File: config.mk
export PLATFORM = asap7
export DESIGN_NAME = hilo_muldiv_unit
export DESIGN_NICKNAME = d
export VERILOG_FILES = /design/src/rtl/hilo_muldiv_unit.sv
export SDC_FILE = /design/constraint.sdc
export NUM_CORES = 1
export LEC_CHECK = 0
export BUFFER_PORTS_ARGS = -buffer_cell BUFx3_ASAP7_75t_R
export CORE_MARGIN = 1
export CORE_UTILIZATION = 53
export CORNER = TC
export DETAILED_ROUTE_END_ITERATION = 7
export HOLD_SLACK_MARGIN = 5.0
export PLACE_DENSITY = 0.73
export SLEW_MARGIN = 20
export SYNTH_ARGS = -nofsm -noshare
export SYNTH_HDL_FRONTEND = slang
export SYNTH_SLANG_ARGS = --single-unit
File: constraint.sdc
# times in ps, capacitances in fF
create_clock -name clock -period 670 [get_ports clock]
set_clock_uncertainty 15 [all_clocks]
set_input_delay 67 -clock clock [delete_from_list [all_inputs] [get_ports clock]]
set_output_delay 67 -clock clock [all_outputs]
set_load 1 [all_outputs]
File: src/rtl/hilo_muldiv_unit.sv
// ============================================================================
// Module   : hilo_muldiv_unit
// Purpose  : Iterative multiply/divide unit that owns the HI/LO registers.
//            Optional macro MDU_FAST_MULT_EN: single-cycle 32x32 multiply.
// Revision : 1.0  initial release
// ============================================================================
`default_nettype none

module hilo_muldiv_unit #(
  parameter int                DATA_W   = 32,
  parameter int                CNT_W    = 6,
  parameter logic [DATA_W-1:0] HILO_RST = 32'h0
) (
  input  logic              clock,
  input  logic              reset,
  input  logic              start,
  input  logic [1:0]        op,
  input  logic [DATA_W-1:0] read_data_1,
  input  logic [DATA_W-1:0] read_data_2,
  input  logic              hi_we,
  input  logic              lo_we,
  output logic              busy,
  output logic              done,
  output logic              div_by_zero,
  output logic [DATA_W-1:0] hi,
  output logic [DATA_W-1:0] lo
);

  localparam int             ACC_W      = 2 * DATA_W;
  localparam logic [CNT_W-1:0] c_last_iter = CNT_W'(DATA_W - 1);

  typedef enum logic [1:0] {
    S_IDLE = 2'd0,
    S_CALC = 2'd1,
    S_FIX  = 2'd2
  } state_e;

  state_e            state_q, state_d;
  logic [CNT_W-1:0]  cnt_q, cnt_d;
  logic [1:0]        op_q, op_d;
  logic [DATA_W-1:0] a_q, a_d, b_q, b_d, rs_q, rs_d;
  logic              sa_q, sa_d, sb_q, sb_d;
  logic [ACC_W-1:0]  acc_q, acc_d;
  logic [DATA_W-1:0] hi_q, hi_d, lo_q, lo_d;
  logic              done_q, done_d, dbz_q, dbz_d;

  // op[0] == 0 selects the signed variants; operands are stored as magnitudes.
  logic              w_rs_neg, w_rt_neg;
  logic [DATA_W-1:0] w_rs_mag, w_rt_mag;
  assign w_rs_neg = ~op[0] & read_data_1[DATA_W-1];
  assign w_rt_neg = ~op[0] & read_data_2[DATA_W-1];
  assign w_rs_mag = w_rs_neg ? -read_data_1 : read_data_1;
  assign w_rt_mag = w_rt_neg ? -read_data_2 : read_data_2;

  // Shift-add: acc = {partial product, remaining multiplier bits}.
  logic [DATA_W:0]   w_mul_sum;
  logic [ACC_W-1:0]  w_mul_step;
  assign w_mul_sum  = {1'b0, acc_q[ACC_W-1:DATA_W]}
                    + (acc_q[0] ? {1'b0, a_q} : {(DATA_W+1){1'b0}});
  assign w_mul_step = {w_mul_sum, acc_q[DATA_W-1:1]};

  // Restoring divide: acc = {partial remainder, dividend/quotient bits}.
  logic [DATA_W:0]   w_div_trial, w_div_diff;
  logic [ACC_W-1:0]  w_div_step;
  assign w_div_trial = acc_q[ACC_W-1:DATA_W-1];
  assign w_div_diff  = w_div_trial - {1'b0, b_q};
  assign w_div_step  = w_div_diff[DATA_W]
                     ? {w_div_trial[DATA_W-1:0], acc_q[DATA_W-2:0], 1'b0}
                     : {w_div_diff[DATA_W-1:0],  acc_q[DATA_W-2:0], 1'b1};

  logic [ACC_W-1:0]  w_prod_fix;
  logic [DATA_W-1:0] w_quot_fix, w_rem_fix;
  assign w_prod_fix = (sa_q ^ sb_q) ? -acc_q : acc_q;
  assign w_quot_fix = (sa_q ^ sb_q) ? -acc_q[DATA_W-1:0] : acc_q[DATA_W-1:0];
  assign w_rem_fix  = sa_q ? -acc_q[ACC_W-1:DATA_W] : acc_q[ACC_W-1:DATA_W];

`ifdef MDU_FAST_MULT_EN
  logic [ACC_W-1:0]  w_fast_prod;
  assign w_fast_prod = {{DATA_W{1'b0}}, w_rs_mag} * {{DATA_W{1'b0}}, w_rt_mag};
`endif

  always_comb begin
    state_d = state_q;
    cnt_d   = cnt_q;
    op_d    = op_q;
    a_d     = a_q;
    b_d     = b_q;
    sa_d    = sa_q;
    sb_d    = sb_q;
    rs_d    = rs_q;
    acc_d   = acc_q;
    hi_d    = hi_q;
    lo_d    = lo_q;
    done_d  = 1'b0;
    dbz_d   = 1'b0;
    case (state_q)
      S_IDLE: begin
        if (start) begin
          op_d  = op;
          a_d   = w_rs_mag;
          b_d   = w_rt_mag;
          sa_d  = w_rs_neg;
          sb_d  = w_rt_neg;
          rs_d  = read_data_1;
          cnt_d = '0;
`ifdef MDU_FAST_MULT_EN
          if (!op[1]) begin
            acc_d   = w_fast_prod;
            state_d = S_FIX;
          end else begin
            acc_d   = {{DATA_W{1'b0}}, w_rs_mag};
            state_d = S_CALC;
          end
`else
          acc_d   = op[1] ? {{DATA_W{1'b0}}, w_rs_mag} : {{DATA_W{1'b0}}, w_rt_mag};
          state_d = S_CALC;
`endif
        end else begin
          if (hi_we) hi_d = read_data_1;
          if (lo_we) lo_d = read_data_1;
        end
      end
      S_CALC: begin
        cnt_d = cnt_q + CNT_W'(1);
        acc_d = op_q[1] ? w_div_step : w_mul_step;
        if (cnt_q == c_last_iter) state_d = S_FIX;
      end
      S_FIX: begin
        state_d = S_IDLE;
        done_d  = 1'b1;
        if (!op_q[1]) begin
          {hi_d, lo_d} = w_prod_fix;
        end else if (b_q == '0) begin
          hi_d  = rs_q;
          lo_d  = '1;
          dbz_d = 1'b1;
        end else begin
          hi_d = w_rem_fix;
          lo_d = w_quot_fix;
        end
      end
      default: state_d = S_IDLE;
    endcase
  end

  always_ff @(posedge clock or negedge reset) begin
    if (!reset) begin
      state_q <= S_IDLE;
      cnt_q   <= '0;
      op_q    <= '0;
      a_q     <= '0;
      b_q     <= '0;
      sa_q    <= 1'b0;
      sb_q    <= 1'b0;
      rs_q    <= '0;
      acc_q   <= '0;
      hi_q    <= HILO_RST;
      lo_q    <= HILO_RST;
      done_q  <= 1'b0;
      dbz_q   <= 1'b0;
    end else begin
      state_q <= state_d;
      cnt_q   <= cnt_d;
      op_q    <= op_d;
      a_q     <= a_d;
      b_q     <= b_d;
      sa_q    <= sa_d;
      sb_q    <= sb_d;
      rs_q    <= rs_d;
      acc_q   <= acc_d;
      hi_q    <= hi_d;
      lo_q    <= lo_d;
      done_q  <= done_d;
      dbz_q   <= dbz_d;
    end
  end

  assign busy        = (state_q != S_IDLE);
  assign done        = done_q;
  assign div_by_zero = dbz_q;
  assign hi          = hi_q;
  assign lo          = lo_q;

endmodule

`default_nettype wire

# After elaboration in Yosys (flattened, before gate mapping)
# Index checks and enable logic that the tools add are counted.
[op_classes]
n_addsub = 8
eq_ne = 8
n_mux = 30
bitwise = 4
reduce_logical = 10
[ops]
columns = ["cell", "n"]
rows = [
  ["two-way mux 32 bit", 14],
  ["two-way mux 64 bit", 4],
  ["negator 32 bit", 4],
  ["case mux 32 bit (2 select lines)", 2],
  ["case mux 64 bit (2 select lines)", 1],
  ["negator 64 bit", 1],
  ["adder 32 x 32 -> 33 bit", 1],
  ["subtractor 33 x 32 -> 33 bit", 1],
  ["logical NOT 32 bit", 1],
  ["case mux 6 bit (2 select lines)", 1],
  ["inequality test 2 bit (second input constant)", 5],
  ["adder 6 x 1 -> 6 bit (second input constant)", 1],
  ["== test 6 x 5 -> 1 bit (second input constant)", 1],
  ["two-way mux 6 bit", 1],
  ["AND reduction 2 bit", 3],
  ["AND reduction 3 bit", 2],
  ["nonzero test 2 bit", 3],
  ["two-way mux 1 bit", 4],
  ["two-way mux 2 bit", 2],
  ["case mux 2 bit (2 select lines)", 1],
  ["bitwise AND 1 bit", 2],
  ["== test 2 x 1 -> 1 bit (second input constant)", 1],
  ["== test 2 bit (second input constant)", 1],
  ["logical NOT 2 bit", 1],
  ["other kinds (2)", 2],
]
[totals]
reg_bits = 238
input_bits = 71

# Logic depth before layout (Yosys ltp)
# Gate-level depths: netlist of run 1.
[logic_depth]
word_depth = 6
ltp_mapped = 16
depth_no_buf = 12

# Worst setup path before layout of run 1
# No wires, ideal clock.
[synth_timing]
kind = "register to register"
start = "register acc_q[0]"
end = "register acc_q[57]"
arrival_ps = 581.8
slack_ps = 64.7
stages_incl_launch_ff = 17
n_path_buf = 5
synth_period_minus_slack_ps = 605.3
path_cell_list = "DFFASRHQNx1 BUFx2 BUFx2 BUFx2 BUFx2 BUFx2 OR2x2 FAx1 OA21x2 AO32x1 OA211x2 OA211x2 OR3x1 AOI21x1 OA21x2 XNOR2x2 AO222x2"
[synth_between]
elab_chain_cells = 4
[synth_lines]
columns = ["element", "line", "text"]
rows = [
  ["from (decl)", "43", "logic [ACC_W-1:0] acc_q, acc_d;"],
  ["from (signal assigned)", "156", "acc_q <= '0;"],
  ["from (signal assigned)", "170", "acc_q <= acc_d;"],
  ["two-way mux 32 bit", "59", "+ (acc_q[0] ? {1'b0, a_q} : {(DATA_W+1){1'b0}});"],
  ["adder 32 x 32 -> 33 bit", "59", ""],
  ["two-way mux 64 bit", "125", "acc_d = op_q[1] ? w_div_step : w_mul_step;"],
  ["case mux 64 bit (2 select lines)", "96", "case (state_q)"],
]
# Every way passes these cells.
# A chain may end at the register's enable or synchronous reset.

# Worst setup path in the final report of run 1
[layout_timing]
start = "register acc_q[32]"
end = "register acc_q[32]"
[layout_between]
elab_chain_cells = 4
word_cells_on_any_way = 5
classes_between = "add/sub: 2; mux: 3"
[layout_lines]
columns = ["element", "line", "text"]
rows = [
  ["subtractor 33 x 32 -> 33 bit", "66", "assign w_div_diff = w_div_trial - {1'b0, b_q};"],
  ["two-way mux 64 bit", "68", "? {w_div_trial[DATA_W-1:0], acc_q[DATA_W-2:0], 1'b0}"],
  ["two-way mux 64 bit (*)", "125", ""],
  ["case mux 64 bit (2 select lines) (*)", "96", ""],
]
# Mark *: on every way between the ends. The rest lies on a longest branch, timed or not.

==> metrics.txt, run 1 <==
TritonRoute pass-1 iters 4; slowest CP cell DFFASRHQNx1; RSZ-0062 raised after global routing no; DR vias/cell 8.63; CTS H-Tree Depth 1; DP Wirelength 6740 um; Worst-path clk slew 17 ps; Pleak 256 nW; Num CTS Buffers 16; per-cell routed wire length 2.96 um; Routed M3 length 4670 um; register area share after synthesis 27.6%; Adder-Cell Fraction of Synth Area 1.38%; f_max 1720 MHz; status finished, final reports clean; critical path cell sequence FAx1 -> MAJx2 -> OA211x2 -> OA211x2 -> AO32x1 -> AO21x1 -> AO211x2 -> AND2x2 -> XNOR2x2 -> AO222x2; Die X 26.7 um; VDD IR-drop max 4580 uV; M4 Routed Length 1150 um; Hold Violations, Final 0; min-delay worst type in -> reg; Seq. cell area 89.5 um2; Power Dens Cells 14600 nW/um2; Data arrival, critical path 649 ps; CP bufs+invs 0; fin. max-slew vios 0; CTS max path bufs 3; Simple-Gate Fraction of Synth Area 22.4%; min setup slack post-route 88.2 ps; post-synthesis cell type count 38; All-Layer GR Usage 14.8%; critical path type reg -> reg; syn avg cell area 0.127 um2; share of cells above drive strength 1 40.4%; max_slew headroom 28.5%; Initial Utilization 53.5%; Yosys reg bits 236; Worst-Skew Late Latency 89 ps; xor/xnor share of the synthesized area 14.3%; Post-Syn Area 324 um2; global-route wire length before repair 13200 um; CTS tree done; cell taking the most area after synthesis DFFASRHQNx1; CP peak stage delay 100 ps; gr ovfl total 0; pre-CTS setup slack 98.3 ps; Worst setup EP type flop; Worst setup SP type flop; nets@finish 2917; CP Max Fanout 36; Die Area 714 um2; Via Count 26200; Syn-to-layout area delta 9.13%; Setup TNS Final 0 ps; number of global-route vias before repair 22900; synth top area cells DFFASRHQNx1 (28%), XNOR2x2 (12%), AO21x1 (7.1%); clock sink total 236; Slew @ Worst Pin 229 ps; Root Buffer BUFx8; cell mode on critical path OA211x2; crit path time final 582 ps; IO Pins 138; fill count 3224; # DRC 0; Iter 0 DRT Violations 800; max_cap viols 0; Tcrit/Tclk final 86.8%; post-route ant nets 0; Final Wtd Congestion 0.635; Synth top area share 27.6%; main combinational cell family by area after synthesis compound AO/OA/AOI/OAI gates; IO Port Bufs 137; largest net degree at the start of global routing 96; area occupied by multi-input gates 212 um2; Die H 26.7 um; YS warnings 1; core area 606 um2; CP delay by family, top compound AO/OA/AOI/OAI gates; M2 WL 2910 um; Ant. Diodes 0; Std-Cell Rows 91; Synth Instances 2555; Compound-Gate Fraction of Synth Area 27.4%; CP required 738 ps; Routed Wire Length 8990 um; WHS 9.18 ps; Post-CTS Setup Inserts 0; final setup fails 0
[worst min-delay path: stages]
cell and delay, ps:
BUFx2 15, BUFx3 22, AO21x1 23
[registers in the layout (all words and copies together), names as in the netlist]
register / count
acc_q: 64
cnt_q: 6
state_q: 2
rs_q: 31
div_by_zero: 1
a_q: 32
hi: 32
sb_q: 1
done: 1
sa_q: 1
b_q: 32
op_q: 1
lo: 32
[layout make-up]
class                      count  area share, %
inverter                     181           2.24
sequential                   236           25.3
tap                          182           1.50
multi-input combinational   1937           60.0
clock inverter                 4          0.181
clock buffer                  24           1.78
tie                          236           2.92
timing repair buffer         236           6.12
[cells in the mapped netlist, drive strengths merged]
cell       count
AO21         262
DFFASRHQN    236
XNOR2        233
NAND2        202
BUF          200
INV          181
AND2         178
OA21         158
NOR2         131
OA211        126
AND3          79
AOI21         74
OR3           73
OR2           67
XOR2          55
AND4          42
AO32          42
AO221         38
MAJ           31
OAI21         28
AO222         21
OR4           20
AO22          17
AND5          13
AOI211         9
AO211          5
AOI22          5
OAI22          5
OA22           4
OR5            4
AO31           3
NAND3          3
AOI221         2
FA             2
OA222          2
OA31           2
AO33           1
TIEHI          1
[final timing paths]
check                                        end                  start  slack, ps  depth (start not counted)
min in group asynchronous  acc_q[37]$_DFFE_PN0P_                  reset         11                          4
min reg2reg                   lo[10]$_DFFE_PN0P_     lo[10]$_DFFE_PN0P_         42                          1
min                          rs_q[4]$_DFFE_PN0P_         read_data_1[4]          9                          3
max in group asynchronous    rs_q[3]$_DFFE_PN0P_                  reset        464                          6
max reg2reg                acc_q[32]$_DFFE_PN0P_  acc_q[32]$_DFFE_PN0P_         88                         10
max                        acc_q[32]$_DFFE_PN0P_  acc_q[32]$_DFFE_PN0P_         88                         10
[per-stage QoR]
stage	total power [W]	util, %	cells	cell area [um2]
after floorplan	0.00426	-	2790	334
after global placement	0.00470	56.4	2961	342
after detailed placement	0.00474	56.4	2961	342
after CTS	0.00511	58.0	3027	352
after global routing	0.00531	58.3	3036	354
final	0.00517	58.3	3036	354
[what timing repair did]
item	4_1_cts	5_1_grt
hold endpoints to repair	115	4
setup endpoints to repair	0	0
gates resized for setup	0	0
hold buffers	38	4
[layer usage]
layer / up-vias / share of wire (%) / GRT usage (%)
M1: 9206 / - / -
M2: 14600 / 32 / 32.8
M3: 2154 / 52 / 32.3
M4: 230 / 13 / 3.83
M5: 6 / 2.9 / 2.67
M6: 0 / 0.011 / 0
M7: - / 0 / 0
[cell families (layout without fill, tap and decap cells)]
group	Yosys count	after routing
AO/OA/AOI/OAI	804	804
flip-flops	236	236
XOR/XNOR	288	288
AND/OR/NAND/NOR	812	812
buffers and inverters	381	445
adder cells (fa/ha/maj)	33	33
other	1	236
[layout by cell type, fill, tap and decap left out, drive strengths merged, types with 2 or more instances in the layout]
| cell | count |
|---|---|
| AND2 | 178 |
| AND3 | 79 |
| AND4 | 42 |
| AND5 | 13 |
| AO21 | 262 |
| AO211 | 5 |
| AO22 | 17 |
| AO221 | 38 |
| AO222 | 21 |
| AO31 | 3 |
| AO32 | 42 |
| AOI21 | 74 |
| AOI211 | 9 |
| AOI22 | 5 |
| AOI221 | 2 |
| BUF | 260 |
| DFFASRHQN | 236 |
| FA | 2 |
| INV | 184 |
| MAJ | 31 |
| NAND2 | 202 |
| NAND3 | 3 |
| NOR2 | 131 |
| OA21 | 158 |
| OA211 | 126 |
| OA22 | 4 |
| OA222 | 2 |
| OA31 | 2 |
| OAI21 | 28 |
| OAI22 | 5 |
| OR2 | 67 |
| OR3 | 73 |
| OR4 | 20 |
| OR5 | 4 |
| TIEHI | 236 |
| XNOR2 | 233 |
| XOR2 | 55 |
[where the power goes]
group,switching [W],total [W],internal (W)
sequential,0.000305,0.00106,0.000757
clock,0.000165,0.000365,0.000200
combinational,0.00164,0.00374,0.00210
Power figures use the tool's default switching activity.
==> run 2: changes to the inputs <==
- CAP_MARGIN: default -> 0
- CTS_BUF_LIST: default -> BUFx8_ASAP7_75t_R
==> metrics.txt, run 2 (synthesized netlist as in run 1, its figures left out) <==
commonest non-fill, non-tap cell in the layout AO21x1; Worst setup SP type flop; Die H 26.7 um; Tcrit/Tclk final 87.4%; Via Count 26400; status finished, final reports clean; Std-Cell Rows 91; Worst setup EP type flop; Data arrival, critical path 654 ps; nets@finish 2953; IO Port Bufs 137; CTS H-Tree Depth 1; DR vias/cell 8.56; max_cap viols 0; Die Area 714 um2; final setup fails 0; Die X 26.7 um; Routed Wire Length 9070 um; Root Buffer BUFx8; Slew @ Worst Pin 226 ps; CTS max path bufs 3; Syn-to-layout area delta 9.86%; Ant. Diodes 0; worst r2r src acc_q[32]$_DFFE_PN0P_; slowest CP cell DFFASRHQNx1; crit path time final 586 ps; CP required 739 ps; Iter 0 DRT Violations 803; All-Layer GR Usage 14.9%; Hold Path End b_q[31]$_DFFE_PN0P_; HP Start read_data_2[31]; per-cell routed wire length 2.94 um; Pleak 258 nW; Num CTS Buffers 31; min setup slack post-route 84.4 ps; placed instance count 2961; final std cells w/o fill 3083; Most flops, register acc_q; Hold Crit Depth 3; critical path type reg -> reg; CTS tree done; DP Wirelength 6740 um; Seq pwr share 20.5%; hold buffers post-CTS 62; combinational power share 72.1%; RSZ-0062 raised after global routing no; Internal Dissipation 0.00308 W; # DRC 0; number of global-route vias before repair 23200; Post-CTS Setup Inserts 0; Final Core Density 58.7%; f_max 1710 MHz; post-route ant nets 0; Clock Power Share 7.4%; CP bufs+invs 0; max reg flops 64; VDD IR-drop max 4750 uV; gr ovfl total 0; Power Dens Cells 14600 nW/um2; Net Sw Frac 40.6%; global-route wire length before repair 13400 um; CP delay by family, top compound AO/OA/AOI/OAI gates; Hold Violations, Final 0; Setup TNS Final 0 ps; Worst-Skew Late Latency 91 ps; Final Wtd Congestion 0.635; share of cells above drive strength 1 41.2%; largest net degree at the start of global routing 96; CP Max Fanout 36; worst r2r dst acc_q[34]$_DFFE_PN0P_; fill count 3221; CP peak stage delay 100 ps; fin. max-slew vios 0; cell mode on critical path OA211x2; min-delay worst type in -> reg; critical path cell sequence FAx1 -> MAJx2 -> OA211x2 -> OA211x2 -> AO32x1 -> AO21x1 -> AO211x2 -> AND2x2 -> XNOR2x2 -> AO222x2; pre-CTS setup slack 98.3 ps; Worst-path clk slew 17 ps; highest-count cells in the layout ignoring fill and taps AO21x1 (261), DFFASRHQNx1 (236), TIEHIx1 (236); TritonRoute pass-1 iters 5; clock sink total 236; Reg2Reg Setup Slack 84 ps; IO Pins 138; core area 606 um2; NetSw 0.00211 W; worst r2r path cells 10; Initial Utilization 53.5%; max_slew headroom 29.4%
-- run 2: layer usage --
layer,vias to the layer above,routed length [um],GRT usage (%)
M1,9289,-,-
M2,14700,2910,33.0
M3,2134,4680,32.6
M4,242,1160,3.87
M5,8,301,3.06
M6,0,9,0
M7,-,0,0
-- run 2: cell type report --
class	instances	area (um2)	share of cell area, %
clock inverters	11	0.583	0.164
well taps	182	5.31	1.49
flip-flops and latches	236	89.5	25.1
inverters	181	7.93	2.23
multi-input cells	1937	212	59.6
clock buffers	43	7.52	2.11
repair buffers	257	22.8	6.41
tie cells	236	10.3	2.90
-- run 2: worst register-to-register path: cells and delay by family, from the launching register on --
kind	cells	stage delay, ps
AO/OA/AOI/OAI	6	273
flip-flops	1	100
adder cells (fa/ha/maj)	2	91
AND/OR/NAND/NOR	1	72
XOR/XNOR	1	26
-- run 2: worst max-delay path by stage --
stage / startpoint / to / cells after the start
final: acc_q[32]$_DFFE_PN0P_ / acc_q[34]$_DFFE_PN0P_ / 10
after floorplan: acc_q[0]$_DFFE_PN0P_ / acc_q[57]$_DFFE_PN0P_ / 16
after global placement: acc_q[32]$_DFFE_PN0P_ / acc_q[32]$_DFFE_PN0P_ / 10
after detailed placement: acc_q[32]$_DFFE_PN0P_ / acc_q[58]$_DFFE_PN0P_ / 11
after global routing: acc_q[32]$_DFFE_PN0P_ / acc_q[32]$_DFFE_PN0P_ / 10
after CTS: acc_q[32]$_DFFE_PN0P_ / acc_q[57]$_DFFE_PN0P_ / 11
-- run 2: power groups by stage --
stage               sequential, W  combinational [W]  clock, W
detailed placement        0.00107            0.00367         0
global route              0.00108            0.00386  0.000398
CTS                       0.00106            0.00369  0.000383
floorplan                0.000939            0.00332         0
finish                    0.00106            0.00374  0.000384
global placement          0.00106            0.00364         0
-- run 2: metrics by stage --
stage	area (um2)	power, W	hold WS (ps)
after floorplan	334	0.00426	30.8
after global placement	342	0.00470	42.5
after detailed placement	342	0.00474	42.8
after CTS	355	0.00513	5.13
after global routing	356	0.00533	5.40
final	356	0.00519	9.14
==> run 3: changes to the inputs <==
- clock period: 670 -> 620 ps (I/O delays scaled with it)
==> metrics.txt, run 3 (synthesized netlist as in run 1, its figures left out) <==
status finished, final reports clean; Ant. Diodes 0; Initial Utilization 53.5%; IO Port Bufs 137; CTS max path bufs 3; final setup fails 0; highest-count cells in the layout ignoring fill and taps AO21x1 (261), DFFASRHQNx1 (236), TIEHIx1 (236); Final Core Density 59.3%; Post-CTS Setup Inserts 0; worst r2r path cells 11; critical path cell sequence BUFx10 -> NOR2x1 -> XNOR2x2 -> AO32x1 -> AND4x1 -> OA211x2 -> OR3x1 -> AOI21x1 -> OA21x2 -> XNOR2x2 -> AO222x2; All-Layer GR Usage 14.7%; DP Wirelength 6720 um; DR vias/cell 8.57; fin. max-slew vios 0; post-route ant nets 0; Iter 0 DRT Violations 830; nets@finish 2981; Seq. cell area 89.5 um2; Hold Violations, Final 0; Worst setup SP type flop; RSZ-0062 raised after global routing no; critical path type reg -> reg; per-cell routed wire length 2.87 um; worst r2r dst acc_q[57]$_DFFE_PN0P_; Num CTS Buffers 31; Routed Wire Length 8940 um; Tcrit/Tclk final 92.3%; Syn-to-layout area delta 10.8%; number of global-route vias before repair 23000; Die Area 714 um2; core area 606 um2; Setup TNS Final 0 ps; Std-Cell Rows 91; Worst-Skew Late Latency 90 ps; CTS tree done; Worst-path clk slew 16 ps; Most flops, register acc_q; clock sink total 236; share of cells above drive strength 1 41.6%; gr ovfl total 0; CP Capture Point acc_q[57]$_DFFE_PN0P_; max reg flops 64; Root Buffer BUFx8; Reg2Reg Setup Slack 48 ps; Data arrival, critical path 638 ps; CP required 686 ps; CTS H-Tree Depth 1; # DRC 0; Power Dens Cells 15700 nW/um2; max_slew headroom 35.2%; IO Pins 138; VDD IR-drop max 4980 uV; crit path time final 572 ps; min-delay worst type in -> async; max_cap viols 0; Die H 26.7 um; Die X 26.7 um; CP peak stage delay 96 ps; fill count 3201; commonest non-fill, non-tap cell in the layout AO21x1; slowest CP cell DFFASRHQNx1; largest net degree at the start of global routing 109; Worst setup EP type flop; area occupied by multi-input gates 212 um2; worst r2r src acc_q[0]$_DFFE_PN0P_; Final Wtd Congestion 0.649; f_max 1750 MHz; Critical Path Start acc_q[0]$_DFFE_PN0P_; CP Max Fanout 62; Pleak 263 nW; Via Count 26700; global-route wire length before repair 13200 um; TritonRoute pass-1 iters 4; Slew @ Worst Pin 207 ps; cell mode on critical path XNOR2x2
run 3: changes by cell type in the layout (fill, tap and decap cells not counted), sizes merged:
cell,delta
BUF,+28
INV,+2
run 3: worst min path at each step:
stage | startpoint | endpoint | slack [ps] | cells past startpoint
after CTS | read_data_2[1] | b_q[1]$_DFFE_PN0P_ | 5 | 3
after global routing | read_data_2[21] | b_q[21]$_DFFE_PN0P_ | 5 | 4
after global placement | lo[22]$_DFFE_PN0P_ | lo[22]$_DFFE_PN0P_ | 43 | 1
after floorplan | reset | a_q[0]$_DFFE_PN0P_ | 26 | 0
final | reset | acc_q[42]$_DFFE_PN0P_ | 8 | 4
after detailed placement | lo[2]$_DFFE_PN0P_ | lo[2]$_DFFE_PN0P_ | 43 | 1
run 3: final cells by class:
cell class | instances | share of cell area, %
multi-input cells | 1937 | 59.0
flip-flops and latches | 236 | 24.9
repair buffers | 285 | 7.22
tie cells | 236 | 2.87
inverters | 181 | 2.21
clock buffers | 43 | 2.09
well taps | 182 | 1.48
clock inverters | 13 | 0.175
run 3: power breakdown:
| group | switching [W] | internal, W |
|---|---|---|
| logic | 0.00177 | 0.00230 |
| registers | 0.000321 | 0.000819 |
| clock network | 0.000178 | 0.000237 |
run 3: metal layers:
metal / share of wire [%] / wire length [um] / global-route usage, %
M5: 3.4 / 307 / 3.12
M4: 13 / 1130 / 3.72
M6: 0.078 / 7 / 0
M3: 51 / 4590 / 31.7
M7: 0.056 / 5 / 0.0788
M2: 32 / 2900 / 32.9
run 3: stage by stage:
| stage | power, W | instances | hold WS [ps] | setup slack [ps] | cell area, um2 |
|---|---|---|---|---|---|
| finish | 0.00563 | 3113 | 7.93 | 48.0 | 359 |
| CTS | 0.00556 | 3108 | 5.23 | 72.5 | 358 |
| floorplan | 0.00460 | 2790 | 25.8 | 14.7 | 334 |
| detailed placement | 0.00514 | 2979 | 42.9 | 77.2 | 344 |
| global route | 0.00579 | 3113 | 5.27 | 43.9 | 359 |
| global placement | 0.00510 | 2979 | 42.9 | 82.9 | 344 |
run 3: critical path: cells and delay by family (launching register included):
| kind | cells | cell delay [ps] |
|---|---|---|
| simple gates | 3 | 106 |
| buf+inv | 1 | 51 |
| xor+xnor | 2 | 77 |
| compound gates | 5 | 171 |
| flops | 1 | 96 |
run 3: repair_timing:
action | 4_1_cts | 5_1_grt
hold buffers | 73 | 0
setup endpoints to repair | 0 | 0
hold endpoints to repair | 140 | 0
